**src/rtl/alu_pkg.sv**
```systemverilog
// alu_pkg: shared ALU command encodings, command limits and
// protocol-monitor pairing states.
package alu_pkg;

    typedef enum logic [3:0] {
        ADD, SUB, ADD_CIN, SUB_CIN,
        INC_A, DEC_A, INC_B, DEC_B,
        CMP, INC_MUL, SH_MUL
    } arith_cmd_e;

    typedef enum logic [3:0] {
        AND, NAND, OR, NOR, XOR, XNOR,
        NOT_A, NOT_B,
        SHR1_A, SHL1_A, SHR1_B, SHL1_B,
        ROL_A_B, ROR_A_B
    } logic_cmd_e;

    localparam int ARITH_MAX_CMD = 10;
    localparam int LOGIC_MAX_CMD = 13;

    typedef enum logic [1:0] {
        IDLE   = 2'b00,
        WAIT_B = 2'b01,
        WAIT_A = 2'b10
    } pair_state_e;

endpackage

```
**src/rtl/alu_sat_counter.sv**
```systemverilog
// alu_sat_counter: saturating event counter, clr has priority.
// Ports: clk, rst (sync, active-low), clr, inc, cnt.
module alu_sat_counter #(
    parameter int WIDTH = 8
) (
    input  logic             clk,
    input  logic             rst,
    input  logic             clr,
    input  logic             inc,
    output logic [WIDTH-1:0] cnt
);

    always_ff @(posedge clk) begin
        if (!rst) begin
            cnt <= '0;
        end else if (clr) begin
            cnt <= '0;
        end else if (inc && (cnt != '1)) begin
            cnt <= cnt + 1'b1;
        end
    end

endmodule

```
**src/rtl/alu_protocol_monitor.sv**
```systemverilog
// alu_protocol_monitor: watches ALU pins for pairing timeouts,
// output changes while ce is low and illegal commands.
// Ports: clk, rst (sync, active-low), ce, mode, inp_valid, cmd,
// res, err/cout/oflow/g/l/e, clr -> viol_* pulses, *_cnt, pend.
module alu_protocol_monitor
    import alu_pkg::*;
#(
    parameter int DATA_WIDTH  = 8,
    parameter int CMD_WIDTH   = 4,
    parameter int RES_WIDTH   = 2 * DATA_WIDTH,
    parameter int WAIT_CYCLES = 16,
    parameter int CNT_WIDTH   = 8
) (
    input  logic                 clk,
    input  logic                 rst,
    input  logic                 ce,
    input  logic                 mode,
    input  logic [1:0]           inp_valid,
    input  logic [CMD_WIDTH-1:0] cmd,
    input  logic [RES_WIDTH-1:0] res,
    input  logic                 err,
    input  logic                 cout,
    input  logic                 oflow,
    input  logic                 g,
    input  logic                 l,
    input  logic                 e,
    input  logic                 clr,
    output logic                 viol_timeout,
    output logic                 viol_stable,
    output logic                 viol_cmd,
    output logic [CNT_WIDTH-1:0] timeout_cnt,
    output logic [CNT_WIDTH-1:0] stable_cnt,
    output logic [CNT_WIDTH-1:0] cmd_cnt,
    output logic [1:0]           pend
);

    localparam int BUS_W = RES_WIDTH + 6;
    localparam logic [7:0] WIN = 8'(WAIT_CYCLES);

    pair_state_e      state;
    logic [7:0]       wait_cnt;
    logic [BUS_W-1:0] bus;
    logic [BUS_W-1:0] snap;
    logic             snap_ok;
    logic             ce_d;
    logic             same_op;
    logic             partner;
    logic             hit_timeout;
    logic             hit_stable;
    logic             hit_cmd;
    logic [31:0]      cmd_ext;

    assign bus     = {res, err, cout, oflow, g, l, e};
    assign cmd_ext = 32'(cmd);
    assign pend    = state;

    always_comb begin
        same_op = 1'b0;
        partner = 1'b0;
        case (state)
            WAIT_B: begin
                same_op = (inp_valid == 2'b01);
                partner = inp_valid[1];
            end
            WAIT_A: begin
                same_op = (inp_valid == 2'b10);
                partner = inp_valid[0];
            end
            default: ;
        endcase
    end

    // Window expiry: wait_cnt reaches WAIT_CYCLES on the edge after
    // the last accepted partner slot; re-presenting the same
    // operand restarts the window instead.
    assign hit_timeout = ce && (state != IDLE) && !same_op
                         && (wait_cnt == WIN);

    assign hit_stable = snap_ok && !ce_d && (bus != snap);

    assign hit_cmd = ce && (inp_valid != 2'b00) &&
                     (mode ? (cmd_ext > 32'(ARITH_MAX_CMD))
                           : (cmd_ext > 32'(LOGIC_MAX_CMD)));

    always_ff @(posedge clk) begin
        if (!rst) begin
            state    <= IDLE;
            wait_cnt <= '0;
        end else if (ce) begin
            case (state)
                IDLE: begin
                    if (inp_valid == 2'b01) begin
                        state    <= WAIT_B;
                        wait_cnt <= 8'd1;
                    end else if (inp_valid == 2'b10) begin
                        state    <= WAIT_A;
                        wait_cnt <= 8'd1;
                    end
                end
                default: begin
                    if (same_op) begin
                        wait_cnt <= 8'd1;
                    end else if (hit_timeout || partner) begin
                        state    <= IDLE;
                        wait_cnt <= '0;
                    end else begin
                        wait_cnt <= wait_cnt + 8'd1;
                    end
                end
            endcase
        end
    end

    always_ff @(posedge clk) begin
        if (!rst) begin
            viol_timeout <= 1'b0;
            viol_stable  <= 1'b0;
            viol_cmd     <= 1'b0;
            ce_d         <= 1'b0;
            snap_ok      <= 1'b0;
            snap         <= '0;
        end else begin
            viol_timeout <= hit_timeout;
            viol_stable  <= hit_stable;
            viol_cmd     <= hit_cmd;
            ce_d         <= ce;
            snap_ok      <= 1'b1;
            snap         <= bus;
        end
    end

    alu_sat_counter #(.WIDTH(CNT_WIDTH)) u_timeout_cnt (
        .clk(clk), .rst(rst), .clr(clr),
        .inc(hit_timeout), .cnt(timeout_cnt)
    );

    alu_sat_counter #(.WIDTH(CNT_WIDTH)) u_stable_cnt (
        .clk(clk), .rst(rst), .clr(clr),
        .inc(hit_stable), .cnt(stable_cnt)
    );

    alu_sat_counter #(.WIDTH(CNT_WIDTH)) u_cmd_cnt (
        .clk(clk), .rst(rst), .clr(clr),
        .inc(hit_cmd), .cnt(cmd_cnt)
    );

endmodule
```
**config.mk**
```make
export PLATFORM = ihp-sg13g2
export DESIGN_NAME = alu_protocol_monitor
export DESIGN_NICKNAME = d
export VERILOG_FILES = /design/src/rtl/alu_pkg.sv /design/src/rtl/alu_sat_counter.sv /design/src/rtl/alu_protocol_monitor.sv
export SDC_FILE = /design/constraint.sdc
export NUM_CORES = 1
export LEC_CHECK = 0
export BUFFER_PORTS_ARGS = -buffer_cell sg13g2_buf_1
export CAP_MARGIN = 10
export CORE_UTILIZATION = 40
export DETAILED_ROUTE_END_ITERATION = 8
export PLACE_DENSITY_LB_ADDON = 0.1
export SYNTH_ARGS = -nofsm -noshare
export SYNTH_HDL_FRONTEND = slang
export SYNTH_SLANG_ARGS = --single-unit
```
**constraint.sdc**
```tcl
create_clock -name clk -period 1.29 [get_ports clk]
set_input_delay 0.129 -clock clk [delete_from_list [all_inputs] [get_ports clk]]
set_output_delay 0.129 -clock clk [all_outputs]
set_load 0.01 [all_outputs]
```
**ihp-sg13g2_excerpts/config.mk**
```make
# Some lines of ihp-sg13g2/config.mk
# The design's config.mk overrides what is set with ?=.
export DONT_USE_CELLS += \
sg13g2_lgcp_1 \
sg13g2_sighold \
sg13g2_slgcp_1 \
sg13g2_dfrbp_2
export IO_PLACER_V ?= Metal2
export IO_PLACER_H ?= Metal3
export MIN_ROUTING_LAYER    ?= Metal2
export MAX_ROUTING_LAYER    ?= Metal5
```
**ihp-sg13g2_excerpts/tech.lef**
```lef
# Some lines of ihp-sg13g2/lef/sg13g2_tech.lef
LAYER Metal2
  TYPE ROUTING ;
  DIRECTION VERTICAL ;
  PITCH 0.48 ;
  WIDTH 0.20 ;
END Metal2
LAYER Metal3
  TYPE ROUTING ;
  DIRECTION HORIZONTAL ;
  PITCH 0.42 ;
  WIDTH 0.20 ;
END Metal3
LAYER Metal4
  TYPE ROUTING ;
  DIRECTION VERTICAL ;
  PITCH 0.48 ;
  WIDTH 0.20 ;
END Metal4
LAYER Metal5
  TYPE ROUTING ;
  DIRECTION HORIZONTAL ;
  PITCH 0.42 ;
  WIDTH 0.20 ;
END Metal5
# Some lines of ihp-sg13g2/lef/sg13g2_stdcell.lef
SITE CoreSite
  CLASS CORE ;
  SIZE 0.48 BY 3.78 ;
END CoreSite
```
**ihp-sg13g2_excerpts/setRC.tcl**
```tcl
# Some lines of ihp-sg13g2/setRC.tcl
# kohm/um and pF/um, for estimates until the routed wires are extracted.
set_layer_rc -layer Metal2 -resistance 2.53519E-03 -capacitance 1.69121E-04
set_layer_rc -layer Metal3 -resistance 1.54329E-03 -capacitance 1.82832E-04
set_layer_rc -layer Metal4 -resistance 6.31424E-04 -capacitance 1.66454E-04
set_layer_rc -layer Metal5 -resistance 6.84051E-04 -capacitance 8.57431E-05
set_wire_rc -signal -resistance 2.07259E-03 -capacitance 1.73072E-04
set_wire_rc -clock -resistance 2.48603E-03 -capacitance 1.44812E-04
```
**ihp-sg13g2_excerpts/cells.lib**
```liberty
/* An excerpt, not the whole library; the values are those that the flow read. Cells: for some kinds
   of gate, the type with the most total area after synthesis of the first run. Some cells of the
   worst setup path after synthesis of the first run are included. Some of that path's arcs have
   their delay table, in full. Further tables are examples, with their first few index points only.
   Other cells, attributes and tables are omitted. */
/* ihp-sg13g2/lib/sg13g2_stdcell_typ_1p20V_25C.lib */
library (sg13g2_stdcell_typ_1p20V_25C) {
  delay_model : table_lookup;
  capacitive_load_unit (1,pf);
  leakage_power_unit : "1pW";
  time_unit : "1ns";
  voltage_unit : "1V";
  nom_temperature : 25;
  nom_voltage : 1.2;
  operating_conditions (sg13g2_stdcell_typ_1p20V_25C) {
    process : 1;
    temperature : 25;
    voltage : 1.2;
  }
  power_lut_template (POWER_7x7ds1) {
    variable_1 : input_transition_time;
    variable_2 : total_output_net_capacitance;
  }
  lu_table_template (TIMING_DELAY_7x7ds1) {
    variable_1 : input_net_transition;
    variable_2 : total_output_net_capacitance;
  }
  power_lut_template (passive_POWER_7x1ds1) {
    variable_1 : input_transition_time;
  }
  cell (sg13g2_and2_1) {
    area : 9.072;
    cell_leakage_power : 137.61;
    pin (X) {
      direction : "output";
      function : "(A*B)";
    }
    pin (A) {
      direction : "input";
      capacitance : 0.00254256;
      rise_capacitance : 0.00254437;
      fall_capacitance : 0.00254074;
    }
    pin (B) {
      direction : "input";
      capacitance : 0.00253612;
      rise_capacitance : 0.0025895;
      fall_capacitance : 0.00248274;
    }
  }
  cell (sg13g2_buf_4) {
    area : 14.5152;
    pin (X) {
      direction : "output";
      function : "A";
      timing () {
        related_pin : "A";
        timing_sense : positive_unate;
        timing_type : combinational;
        cell_fall (TIMING_DELAY_7x7ds1) {
          index_1 ("0.0186, 0.0966, 0.174, 0.3294, 0.6408, 1.263, 2.5074");
          index_2 ("0.001, 0.0936, 0.156, 0.2592, 0.432, 0.72, 1.2");
          values ( \
            "0.0624446, 0.126646, 0.162059, 0.219971, 0.3164, 0.47678, 0.744084", \
            "0.0998451, 0.165055, 0.200625, 0.258456, 0.354944, 0.515315, 0.782426", \
            "0.124525, 0.191821, 0.227359, 0.285247, 0.381483, 0.541902, 0.809068", \
            "0.159644, 0.231784, 0.267445, 0.325087, 0.421314, 0.581694, 0.848629", \
            "0.206049, 0.287523, 0.324136, 0.381138, 0.476863, 0.636349, 0.903047", \
            "0.260422, 0.356317, 0.393672, 0.451581, 0.546171, 0.704788, 0.970741", \
            "0.316414, 0.433542, 0.476436, 0.536923, 0.632485, 0.792146, 1.05667" \
          );
        }
      }
    }
    pin (A) {
      direction : "input";
      capacitance : 0.00370215;
      rise_capacitance : 0.0038592;
      fall_capacitance : 0.00354511;
    }
  }
  cell (sg13g2_dfrbpq_1) {
    area : 48.9888;
    cell_leakage_power : 510.516;
    pin (Q) {
      direction : "output";
      function : "IQ";
    }
    pin (CLK) {
      direction : "input";
      capacitance : 0.00276968;
      rise_capacitance : 0.00296935;
      fall_capacitance : 0.00253673;
      internal_power () {
        rise_power (passive_POWER_7x1ds1) {
          index_1 ("0.0186, 0.0966, 0.174");
          values ( \
            "0.0110468, 0.0106605, 0.0106869" \
          );
        }
      }
    }
    pin (D) {
      direction : "input";
      capacitance : 0.00141962;
      rise_capacitance : 0.00140953;
      fall_capacitance : 0.00142972;
    }
    pin (RESET_B) {
      direction : "input";
      capacitance : 0.00508666;
      rise_capacitance : 0.00509659;
      fall_capacitance : 0.00507838;
    }
    ff (IQ,IQN) {
      clear : "RESET_B'";
      clocked_on : "CLK";
      next_state : "D";
    }
  }
  cell (sg13g2_nand4_1) {
    area : 10.8864;
    pin (Y) {
      direction : "output";
      function : "!(A*B*C*D)";
      timing () {
        related_pin : "D";
        timing_sense : negative_unate;
        timing_type : combinational;
        cell_fall (TIMING_DELAY_7x7ds1) {
          index_1 ("0.0186, 0.0966, 0.174, 0.3294, 0.6408, 1.263, 2.5074");
          index_2 ("0.001, 0.0234, 0.039, 0.0648, 0.108, 0.18, 0.3");
          values ( \
            "0.0829563, 0.26089, 0.383439, 0.585524, 0.924268, 1.4886, 2.429", \
            "0.108794, 0.289985, 0.412895, 0.615797, 0.954387, 1.51909, 2.45905", \
            "0.1265, 0.313436, 0.436884, 0.639755, 0.978807, 1.54337, 2.48389", \
            "0.15249, 0.354015, 0.480567, 0.684932, 1.02435, 1.58912, 2.53059", \
            "0.187634, 0.422377, 0.557601, 0.77073, 1.11463, 1.68012, 2.62139", \
            "0.228723, 0.531543, 0.685669, 0.918641, 1.28188, 1.86062, 2.80524", \
            "0.284925, 0.693449, 0.885356, 1.15815, 1.56272, 2.18255, 3.1595" \
          );
        }
      }
    }
    pin (A) {
      direction : "input";
      capacitance : 0.00287103;
      rise_capacitance : 0.00290247;
      fall_capacitance : 0.00283958;
    }
    pin (B) {
      direction : "input";
      capacitance : 0.00301034;
      rise_capacitance : 0.00310698;
      fall_capacitance : 0.00291369;
    }
    pin (C) {
      direction : "input";
      capacitance : 0.00302907;
      rise_capacitance : 0.00313842;
      fall_capacitance : 0.00291972;
    }
    pin (D) {
      direction : "input";
      capacitance : 0.00299934;
      rise_capacitance : 0.00312127;
      fall_capacitance : 0.00287742;
    }
  }
  cell (sg13g2_nor2_1) {
    area : 7.2576;
    cell_leakage_power : 82.9235;
    pin (Y) {
      direction : "output";
      function : "!(A+B)";
    }
    pin (A) {
      direction : "input";
      capacitance : 0.00304068;
      rise_capacitance : 0.00301218;
      fall_capacitance : 0.00306918;
    }
    pin (B) {
      direction : "input";
      capacitance : 0.00291906;
      rise_capacitance : 0.00299277;
      fall_capacitance : 0.00284534;
    }
  }
  cell (sg13g2_xor2_1) {
    area : 14.5152;
    cell_leakage_power : 184.817;
    pin (X) {
      direction : "output";
      function : "(A^B)";
      internal_power () {
        related_pin : "B";
        rise_power (POWER_7x7ds1) {
          index_1 ("0.0186, 0.0966");
          index_2 ("0.001, 0.0234");
          values ( \
            "0.00742155, 0.00698425", \
            "0.00669373, 0.00663575" \
          );
        }
      }
    }
    pin (A) {
      direction : "input";
      capacitance : 0.00574527;
      rise_capacitance : 0.00581365;
      fall_capacitance : 0.00567688;
    }
    pin (B) {
      direction : "input";
      capacitance : 0.00513561;
      rise_capacitance : 0.00521677;
      fall_capacitance : 0.00505445;
    }
  }
}
```
### Cells and area after synthesis of the first run, for the excerpt's cell types

Instances and area:

| cell | number | area of all instances (um2) |
|---|---|---|
| dfrbpq_1 | 61 | 2988.3 |
| xor2_1 | 30 | 435.5 |
| and2_1 | 38 | 344.7 |
| nor2_1 | 26 | 188.7 |
| nand4_1 | 13 | 141.5 |
| buf_4 | 2 | 29.0 |
| other types (23) | 153 | 1535.0 |
| total | 323 | 5662.7 |

### Cell delays on the worst setup path before layout of the first run

OpenSTA, ideal clock, no wires.

| start of the path | value |
|---|---|
| kind | reg-to-reg |
| clock arrival at the launching flip-flop | 0.0000 ns |

Arc by arc:

| cell | arc | transitions | slew at the input (ns) | output load (pF) | cell delay (ns) |
|---|---|---|---|---|---|
| dfrbpq_1 | CLK -> Q | rise -> fall | 0.0000 | 0.0201 | 0.1921 |
| nor4_2 | A -> Y | fall -> rise | 0.0693 | 0.0031 | 0.1405 |
| nand4_1 | D -> Y | rise -> fall | 0.0932 | 0.0132 | 0.2062 |
| or4_1 | C -> X | fall -> fall | 0.1813 | 0.0036 | 0.2248 |
| buf_4 | A -> X | fall -> fall | 0.0455 | 0.0200 | 0.0886 |
| or3_1 | C -> X | fall -> fall | 0.0310 | 0.0030 | 0.1239 |
| a21oi_1 | A2 -> Y | fall -> rise | 0.0345 | 0.0014 | 0.0631 |

| end of the path | value |
|---|---|
| arrival | 1.0392 ns |
| data required time | 1.1639 ns |
| setup slack | 0.1246 ns |

==> metrics.csv, run 1 <==
stage,metric,value,unit
worst_hold_path,HP Class,input pin to flip-flop,
die,I/O pins,62,
synth,Synth warnings,1,
timing,Final setup viols,0,
grt,Top Usage Layer GRT,Metal2,
cells_and_area,Final Net Count,536,
clock_tree,CTS tree,done,
timing,Final Hold Fails,0,
power_and_ir_drop,overall power,4.36,mW
die,Cell Rows,31,
die,Die ar.,0.0237,mm^2
power_and_ir_drop,LEAKAGE,436,nW
setup_path,"delay-heaviest family, CP",buffers and inverters,
synth,Mean Syn Cell Area,17.5,um^2
setup_path,Critical Path Source Type,input pin,
place,Placer Congestion,0.483,
detailed_routing,DR WL/cell,19.6,um
synth,cells after synthesis,323,
timing,ratio of final minimum period to clock period,98.4,%
clock_tree,Clock transition at path regs,0.03,ns
cells_and_area,diode count,0,
flow_run,Max-Cap Viols,0,
synth,Post-Synthesis Cell Area,0.00566,mm^2
synth,Yosys top cell area share,52.8,%
setup_path,WP data required,1.50,ns
timing,Final Critical Period,1.27,ns
detailed_routing,1st-pass router iterations,4,
die,Initial Utilization,40.8,%
detailed_routing,Via density,5.04,
setup_path,FF-to-FF path depth,7,
synth,ranking of synthesized cells by area,"dfrbpq_1 53%, xor2_1 7.7%, and2_1 6.1%",
die,Core Region,0.0139,mm^2
place,placed inst area,0.00661,mm^2
timing,Final Hold Slack,0.0611,ns
setup_path,Bufs and invs on worst path,3,
synth,library cells used by synthesis,29,
timing,RSZ-0062 raised after global routing,yes,
cells_and_area,Post-Route Utilization,53.9,%
grt,gr ovfl total,0,
synth,sequential fraction of the synthesis area,52.8,%
grt,Metal3 Use GR,9.40,%
die,die height,154,um
cells_and_area,"leading cell type in the layout, fill and taps excluded",buf_1,
setup_path,Worst path max stage delay,0.36,ns
die,TAP cells,0,
grt,grt Metal2 use,15.6,%
timing,Fmax,0.788,GHz
clock_tree,worst skew pair latency,0.33,ns
grt,vias in the first global route,2715,
clock_tree,clock tree buffer depth,2,
clock_tree,root buf cell,buf_4,
worst_hold_path,Hold Path Cell Cnt,2,
timing,Rel. slew slack,88.7,%
timing,final worst-path setup slack,0.0206,ns
grt,GRT Resource Usage Total,6.06,%
place,port bufs,61,
setup_path,critical-path maximum fanout,5,
detailed_routing,final wirelength,9.90,mm
setup_path,Crit. End Element,flip-flop,
setup_path,crit path DAT,1.48,ns
cells_and_area,final instance area,0.00748,mm^2
place,post-DP HPWL,7.60,mm
power_and_ir_drop,Max VDD drop,0.00778,V
die,Die Width,154,um
run_status,status,finished with violations,
cells_and_area,"non-filler cells, final",504,
timing,total negative slack,0,ns
run_status,violated checks,max-fanout violations,
clock_tree,H-tree depth,4,
setup_path,WP depth,8,
setup_path,Worst path most repeated cell,buf_1,
setup_path,CP cell instances,"dlygate4sd3_1, buf_1, xor2_1, nor4_1, and4_2, buf_1, a21oi_1, mux2_1",
setup_path,CP max stage cell,dlygate4sd3_1,
clock_tree,total CTS buffers,17,
detailed_routing,detailed-route via count,2540,
cells_and_area,synth-to-layout area growth,32.2,%
timing,max-fanout violation count,1,
grt,largest net degree at the start of global routing,17,
grt,initial antenna violation count,0,
synth,#FFs+latches synth,61,
place,placed cell count,455,
setup_path,kind of critical path,input pin to flip-flop,
grt,global-route wire length before repair,16.4,mm
grt,Metal4 global-route usage,0,%
timing,fin. max-slew vios,0,
place,Setup WS pre-CTS,-0.0157,ns
synth,Synth area leader,dfrbpq_1,
power_and_ir_drop,PwrDens,582,mW/mm^2
cells_and_area,layout cell share with drive strength beyond 1,6.75,%
cells_and_area,"commonest non-fill, non-tap cells in the layout","87 x buf_1, 61 x tiehi, 59 x dfrbpq_1",
timing,worst-margin pin slew,0.282,ns
detailed_routing,DRT antenna net count,0,
detailed_routing,DRT iter0 DRCs,134,
clock_tree,clock sinks,61,
timing,Max Clock Skew,0.00485,ns
detailed_routing,DRC Markers,0,
[flip-flops by register name, indices dropped and copies added (netlist names), 2 cells and up]
| signal | count |
|---|---|
| snap | 22 |
| wait_cnt | 8 |
| pend | 2 |
| u_timeout_cnt.cnt | 8 |
| u_cmd_cnt.cnt | 8 |
| u_stable_cnt.cnt | 8 |
[power by group]
part	switching (mW)	internal, mW	total (mW)
Clock	0.515	0.939	1.45
Combinational	0.144	0.130	0.274
Sequential	0.0166	2.61	2.63
Total	0.675	3.68	4.36
[cells in the mapped netlist]
master,count
a21oi_1,20
a21oi_2,2
a221oi_1,3
and2_1,38
and3_1,5
and4_1,7
buf_1,9
buf_2,3
buf_4,2
dfrbpq_1,61
inv_1,16
mux2_1,7
nand2_1,10
nand2b_1,5
nand3_1,12
nand3b_1,1
nand4_1,13
nor2_1,26
nor2b_1,3
nor3_1,12
nor4_1,7
nor4_2,2
o21ai_1,16
or2_1,1
or3_1,4
or4_1,2
tiehi,1
xnor2_1,5
xor2_1,30
[area by class of cell]
cell class / instances / area, um^2
clock buffers: 17 / 392
inverters: 16 / 87.1
multi-input cells: 231 / 2500
repair buffers: 115 / 1060
tie cells: 61 / 443
fillers: 798 / 6410
flip-flops and latches: 61 / 2990
clock inverters: 3 / 16.3
[per-layer routing]
layer   wire length (um)  share of wire (%)  vias up
Metal4                70               0.71        0
Metal3              4160                 42       19
Metal2              5670                 57     1065
Metal1                 -                  -     1456
Metal5                 0                  0        -
[worst paths after layout]
check              startpoint                   end  slack [ns]
setup / recovery       res[8]   u_stable_cnt.cnt[3]        0.02
hold / removal            rst              snap[20]        0.06
hold reg to reg   wait_cnt[7]           wait_cnt[7]        0.32
setup reg to reg  wait_cnt[0]  u_timeout_cnt.cnt[3]        0.04
[logic make-up (layout without fill, tap and decap cells)]
logic type                after synthesis  after routing  share of synthesized area [%]
DFF                                    61             61                           52.8
muxes                                   7              7                           2.24
xor gates and xnor gates               35             35                           8.97
other                                   1             61                          0.128
buffers and inverters                  30            151                           3.68
and+or+nand+nor                       148            148                           25.2
AOI/OAI and AO/OA                      41             41                           7.05
[repair_timing]
action,in CTS,in global routing
setup endpoints to repair,1,19
hold buffers,22,0
setup buffers,0,7
resized for setup,0,8
pin swaps,1,7
endpoints found under the hold margin,22,0
(Power assumes the default switching activity.)
==> run 2: changes to the inputs <==
- PLACE_DENSITY: not set -> 0.69
- PLACE_DENSITY_LB_ADDON: 0.1 -> not set
==> metrics.csv, run 2 (same netlist as run 1, synthesis figures left out) <==
stage,metric,value,unit,change
clock_tree,Clock transition at path regs,0.03,ns,about the same
detailed_routing,final wirelength,9.85,mm,-0.46%
setup_path,critical-path maximum fanout,5,,unchanged
die,Core Region,0.0139,mm^2,unchanged
setup_path,Worst path max stage delay,0.37,ns,about the same
place,Placer Congestion,0.476,,-1.3%
timing,Final Hold Fails,0,,unchanged
cells_and_area,"commonest non-fill, non-tap cells in the layout","81 x buf_1, 61 x dfrbpq_1, 61 x tiehi",,
setup_path,CP cell instances,"dlygate4sd3_1, buf_1, xor2_1, nor4_1, and4_2, buf_8, a21oi_1, mux2_1",,
setup_path,"delay-heaviest family, CP",buffers and inverters,,
die,Die Width,154,um,unchanged
detailed_routing,Metal2 wire length,5.49,mm,-3.3%
setup_path,Crit. End Element,flip-flop,,
setup_path,FF-to-FF path depth,6,,-1
cells_and_area,layout cell share with drive strength beyond 1,5.65,%,-1.1 points
detailed_routing,1st-pass router iterations,4,,unchanged
clock_tree,clock sinks,61,,unchanged
power_and_ir_drop,overall power,4.37,mW,+0.30%
timing,max-fanout violation count,1,,unchanged
cells_and_area,Post-Route Utilization,53.3,%,-0.56 points
timing,Final Critical Period,1.24,ns,-0.0270 ns
cells_and_area,max reg flops,22,,unchanged
flow_run,Max-Cap Viols,0,,unchanged
die,TAP cells,0,,unchanged
clock_tree,CTS tree,done,,
setup_path,Worst Setup SP,res[3],,
power_and_ir_drop,LEAKAGE,446,nW,+2.5%
timing,worst-margin pin slew,0.255,ns,-0.0269 ns
detailed_routing,DRT iter0 DRCs,147,,+9.7%
cells_and_area,Final Net Count,528,,-1.5%
die,Cell Rows,31,,unchanged
clock_tree,worst skew pair latency,0.33,ns,about the same
clock_tree,root buf cell,buf_4,,
timing,Final Hold Slack,0.0347,ns,-0.0265 ns
timing,Max Clock Skew,0.00326,ns,-0.00159 ns
die,Die ar.,0.0237,mm^2,unchanged
die,Initial Utilization,40.8,%,unchanged
grt,initial antenna violation count,0,,unchanged
run_status,violated checks,max-fanout violations,,
grt,global-route wire length before repair,16.6,mm,+1.3%
setup_path,WP data required,1.50,ns,about the same
detailed_routing,DRC Markers,0,,unchanged
setup_path,CP max stage cell,dlygate4sd3_1,,
timing,Final setup viols,0,,unchanged
setup_path,kind of critical path,input pin to flip-flop,,
die,die height,154,um,unchanged
cells_and_area,diode count,0,,unchanged
grt,largest net degree at the start of global routing,17,,unchanged
grt,Top Usage Layer GRT,Metal2,,
detailed_routing,Via density,5.23,,+3.8%
grt,vias in the first global route,2714,,-0.037%
clock_tree,total CTS buffers,17,,unchanged
setup_path,Worst R2R Start,snap[14],,
cells_and_area,synth-to-layout area growth,30.8,%,
setup_path,Critical Path Source Type,input pin,,
grt,Metal3 Use GR,9.45,%,+0.044 points
worst_hold_path,Hold Path Origin,rst,,
setup_path,Bufs and invs on worst path,3,,unchanged
timing,fin. max-slew vios,0,,unchanged
power_and_ir_drop,Max VDD drop,0.00545,V,-30%
place,post-DP HPWL,7.59,mm,about the same
clock_tree,clock tree buffer depth,2,,unchanged
place,port bufs,61,,unchanged
cells_and_area,most flop-heavy register,snap,,
power_and_ir_drop,PwrDens,590,mW/mm^2,+1.4%
die,I/O pins,62,,unchanged
worst_hold_path,Hold Path Cell Cnt,2,,unchanged
setup_path,WP depth,8,,unchanged
grt,GRT Resource Usage Total,6.15,%,+0.084 points
timing,RSZ-0062 raised after global routing,no,,
run_status,status,finished with violations,,
detailed_routing,detailed-route via count,2594,,+2.1%
grt,grt Metal2 use,15.8,%,+0.27 points
detailed_routing,Metal4 WL,130,um,+86%
timing,ratio of final minimum period to clock period,96.3,%,-2.1 points
detailed_routing,DRT antenna net count,0,,unchanged
clock_tree,H-tree depth,4,,unchanged
cells_and_area,"leading cell type in the layout, fill and taps excluded",buf_1,,
grt,gr ovfl total,0,,unchanged
grt,Metal4 global-route usage,0.0579,%,+0.058 points
timing,Fmax,0.805,GHz,+2.2%
setup_path,crit path DAT,1.45,ns,-0.03 ns
worst_hold_path,HP Class,input pin to flip-flop,,
detailed_routing,Metal3 routed WL,4.24,mm,+1.9%
detailed_routing,DR WL/cell,19.9,um,+1.1%
timing,Rel. slew slack,89.8,%,+1.1 points
run 2: cell types whose count changed in the layout (fill, tap and decap cells not counted), sizes merged:
cell / previous run / this run
buf: 110 / 102
run 2: metal layers:
layer   share of wire, %  vias to the layer above
Metal2                56                     1115
Metal4               1.3                        0
Metal3                43                       36
Metal1                 -                     1443
Metal5                 0                        -
run 2: worst paths after layout:
| kind | endpoint | slack [ns] |
|---|---|---|
| hold / removal | viol_cmd | 0.03 |
| setup reg to reg | u_stable_cnt.cnt[0] | 0.10 |
| setup / recovery | u_stable_cnt.cnt[0] | 0.05 |
| hold reg to reg | wait_cnt[7] | 0.32 |
run 2: report_power, final:
part	internal (mW)	switching [mW]
Sequential	2.61	0.0160
Combinational	0.127	0.145
Clock	0.939	0.532
run 2: final cells by class:
cell class | instances | area, um^2
clock buffers | 17 | 392
clock inverters | 3 | 16.3
fillers | 773 | 6490
inverters | 16 | 87.1
multi-input cells | 231 | 2480
flip-flops and latches | 61 | 2990
tie cells | 61 | 443
repair buffers | 107 | 998
run 2: worst register-to-register path, stage delays in order (launching register included):
cell	delay, ns
dfrbpq_1	0.18
xor2_1	0.10
nor4_1	0.24
and4_2	0.26
buf_8	0.09
a21oi_1	0.08
mux2_1	0.15
run 2: timing repair:
| action | 4_1_cts | 5_1_grt |
|---|---|---|
| endpoints found under the hold margin | 22 | 0 |
| setup endpoints to repair | 0 | 12 |
| setup buffers | 0 | 1 |
| hold buffers | 22 | 0 |
| resized for setup | 0 | 4 |
run 2: metrics by stage:
step / instances / worst slack [ns] / instance area (um^2) / TNS (ns)
after global routing: 496 / 0.00264 / 7410 / 0
after detailed placement: 453 / -0.0341 / 6590 / -0.0462
final: 496 / 0.0475 / 7410 / 0
after global placement: 453 / 0.0411 / 6590 / 0
after floorplan: 383 / 0.125 / 6100 / 0
after CTS: 495 / 0.00498 / 7360 / 0
==> run 3: changes to the inputs <==
- CTS_CLUSTER_SIZE: not set -> 8
- clock period: 1.29 -> 1.4 ns (I/O delays scaled with it)
==> metrics.csv, run 3 (same netlist as run 1, synthesis figures left out) <==
stage,metric,value,unit,change
timing,Final Hold Slack,0.0303,ns,-0.00435 ns
clock_tree,total CTS buffers,17,,unchanged
clock_tree,CTS tree,done,,
setup_path,crit path DAT,1.48,ns,+0.03 ns
setup_path,FF-to-FF path depth,5,,-1
setup_path,CP cell instances,"dlygate4sd3_1, buf_1, xor2_1, nor4_1, and4_2, nand2_1, a221oi_1",,
clock_tree,root buf cell,buf_4,,
timing,total negative slack,0,ns,unchanged
power_and_ir_drop,Max VDD drop,0.00620,V,+14%
clock_tree,worst skew pair latency,0.33,ns,about the same
cells_and_area,max reg flops,22,,unchanged
detailed_routing,Via density,5.12,,-2.1%
timing,ratio of final minimum period to clock period,92.5,%,
cells_and_area,"commonest non-fill, non-tap cells in the layout","77 x buf_1, 61 x dfrbpq_1, 61 x tiehi",,
timing,Max Clock Skew,0.00339,ns,+0.000129 ns
detailed_routing,final wirelength,9.92,mm,+0.65%
grt,gr ovfl total,0,,unchanged
timing,Final Hold Fails,0,,unchanged
cells_and_area,final instance area,0.00731,mm^2,-1.2%
place,post-DP HPWL,7.48,mm,-1.5%
place,Placer Congestion,0.484,,+1.5%
worst_hold_path,Hold Path Cell Cnt,2,,unchanged
setup_path,critical-path maximum fanout,6,,+1
timing,worst-margin pin slew,0.250,ns,-0.00573 ns
setup_path,CP max stage cell,dlygate4sd3_1,,
grt,vias in the first global route,2607,,-3.9%
setup_path,Crit. End Element,flip-flop,,
worst_hold_path,HP Class,input pin to flip-flop,,
detailed_routing,detailed-route via count,2503,,-3.5%
die,Die ar.,0.0237,mm^2,unchanged
grt,global-route wire length before repair,16.3,mm,-1.7%
die,I/O pins,62,,unchanged
flow_run,Max-Cap Viols,0,,unchanged
clock_tree,clock tree buffer depth,2,,unchanged
die,Cell Rows,31,,unchanged
clock_tree,Clock transition at path regs,0.03,ns,about the same
die,Die Width,154,um,unchanged
place,placed inst area,0.00654,mm^2,-0.69%
timing,max-fanout violation count,1,,unchanged
clock_tree,clock sinks,61,,unchanged
grt,largest net degree at the start of global routing,17,,unchanged
cells_and_area,Post-Route Utilization,52.6,%,-0.67 points
cells_and_area,most flop-heavy register,snap,,
run_status,violated checks,max-fanout violations,,
timing,fin. max-slew vios,0,,unchanged
grt,initial antenna violation count,0,,unchanged
clock_tree,H-tree depth,4,,unchanged
detailed_routing,1st-pass router iterations,4,,unchanged
timing,Rel. slew slack,90.0,%,+0.23 points
setup_path,Worst R2R Start,wait_cnt[1],,
cells_and_area,layout cell share with drive strength beyond 1,4.70,%,-0.94 points
cells_and_area,synth-to-layout area growth,29.2,%,
cells_and_area,diode count,0,,unchanged
place,port bufs,61,,unchanged
setup_path,RR Endpoint,u_timeout_cnt.cnt[1],,
run_status,status,finished with violations,,
grt,GRT Resource Usage Total,6.10,%,-0.046 points
setup_path,kind of critical path,input pin to flip-flop,,
setup_path,Worst path max stage delay,0.36,ns,about the same
detailed_routing,DRT iter0 DRCs,97,,-34%
power_and_ir_drop,overall power,4.03,mW,-7.8%
setup_path,WP data required,1.59,ns,+0.09 ns
timing,Final Critical Period,1.30,ns,
power_and_ir_drop,PwrDens,551,mW/mm^2,-6.6%
timing,final worst-path setup slack,0.105,ns,+0.0571 ns
place,Setup WS pre-CTS,0.111,ns,+0.145 ns
detailed_routing,DRT antenna net count,0,,unchanged
cells_and_area,"non-filler cells, final",489,,-1.4%
place,placed cell count,447,,-1.3%
die,Initial Utilization,40.8,%,unchanged
worst_hold_path,Hold Path Origin,rst,,
detailed_routing,DRC Markers,0,,unchanged
timing,Fmax,0.772,GHz,
worst_hold_path,Hold EP,viol_cmd,,
detailed_routing,DR WL/cell,20.3,um,+2.1%
setup_path,Reg2Reg Setup Slack,0.12,ns,+0.02 ns
die,die height,154,um,unchanged
die,TAP cells,0,,unchanged
die,Core Region,0.0139,mm^2,unchanged
cells_and_area,Final Net Count,521,,-1.3%
cells_and_area,"leading cell type in the layout, fill and taps excluded",buf_1,,
timing,Final setup viols,0,,unchanged
timing,RSZ-0062 raised after global routing,no,,
power_and_ir_drop,LEAKAGE,444,nW,-0.48%
setup_path,Critical Path Source Type,input pin,,
[run 3: cell types whose count changed in the layout (fill, tap and decap cells not counted)]
cell	change
buf_1	-4
nor4_1	+2
buf_8	-1
nor4_2	-2
buf_2	-2
[run 3: critical path: cells and delay by family]
kind / cells / cell delay, ns
simple gates: 3 / 0.64
xor+xnor: 1 / 0.11
compound gates: 1 / 0.15
buf+inv: 2 / 0.45
[run 3: area by class of cell]
type                       instances  area (um^2)
fill                             801         6580
sequential                        61         2990
multi-input combinational        231         2460
timing repair buffer             100          927
tie                               61          443
clock buffer                      17          392
inverter                          16         87.1
clock inverter                     3         16.3
[run 3: how the worst max path moves through the flow]
stage,from,endpoint,slack [ns],cells past startpoint
2_1_floorplan,wait_cnt[0],u_timeout_cnt.cnt[1],0.23,6
3_3_place_gp,res[0],u_stable_cnt.cnt[6],0.15,6
3_5_place_dp,res[0],u_stable_cnt.cnt[6],0.11,6
4_1_cts,res[0],u_stable_cnt.cnt[6],0.09,7
5_1_grt,g,u_stable_cnt.cnt[6],0.003,7
6_report,g,u_stable_cnt.cnt[6],0.10,7
[run 3: routing by layer]
layer   vias up  routed length [um]  global-route usage [%]
Metal4        0                  51                       0
Metal2     1063                5620                    15.6
Metal5        -                   0                       0
Metal1     1428                   -                       -
Metal3       12                4250                    9.49
[run 3: repair_timing]
| action | CTS | global route |
|---|---|---|
| resized for setup | 0 | 1 |
| endpoints found under the hold margin | 22 | 0 |
| hold buffers | 22 | 0 |
| endpoints found under the setup margin | 0 | 2 |
| setup buffers | 0 | 0 |
[run 3: where the power goes]
part	internal (mW)	switching [mW]
Clock	0.865	0.499
Sequential	2.41	0.0140
Combinational	0.115	0.129
Total	3.39	0.643
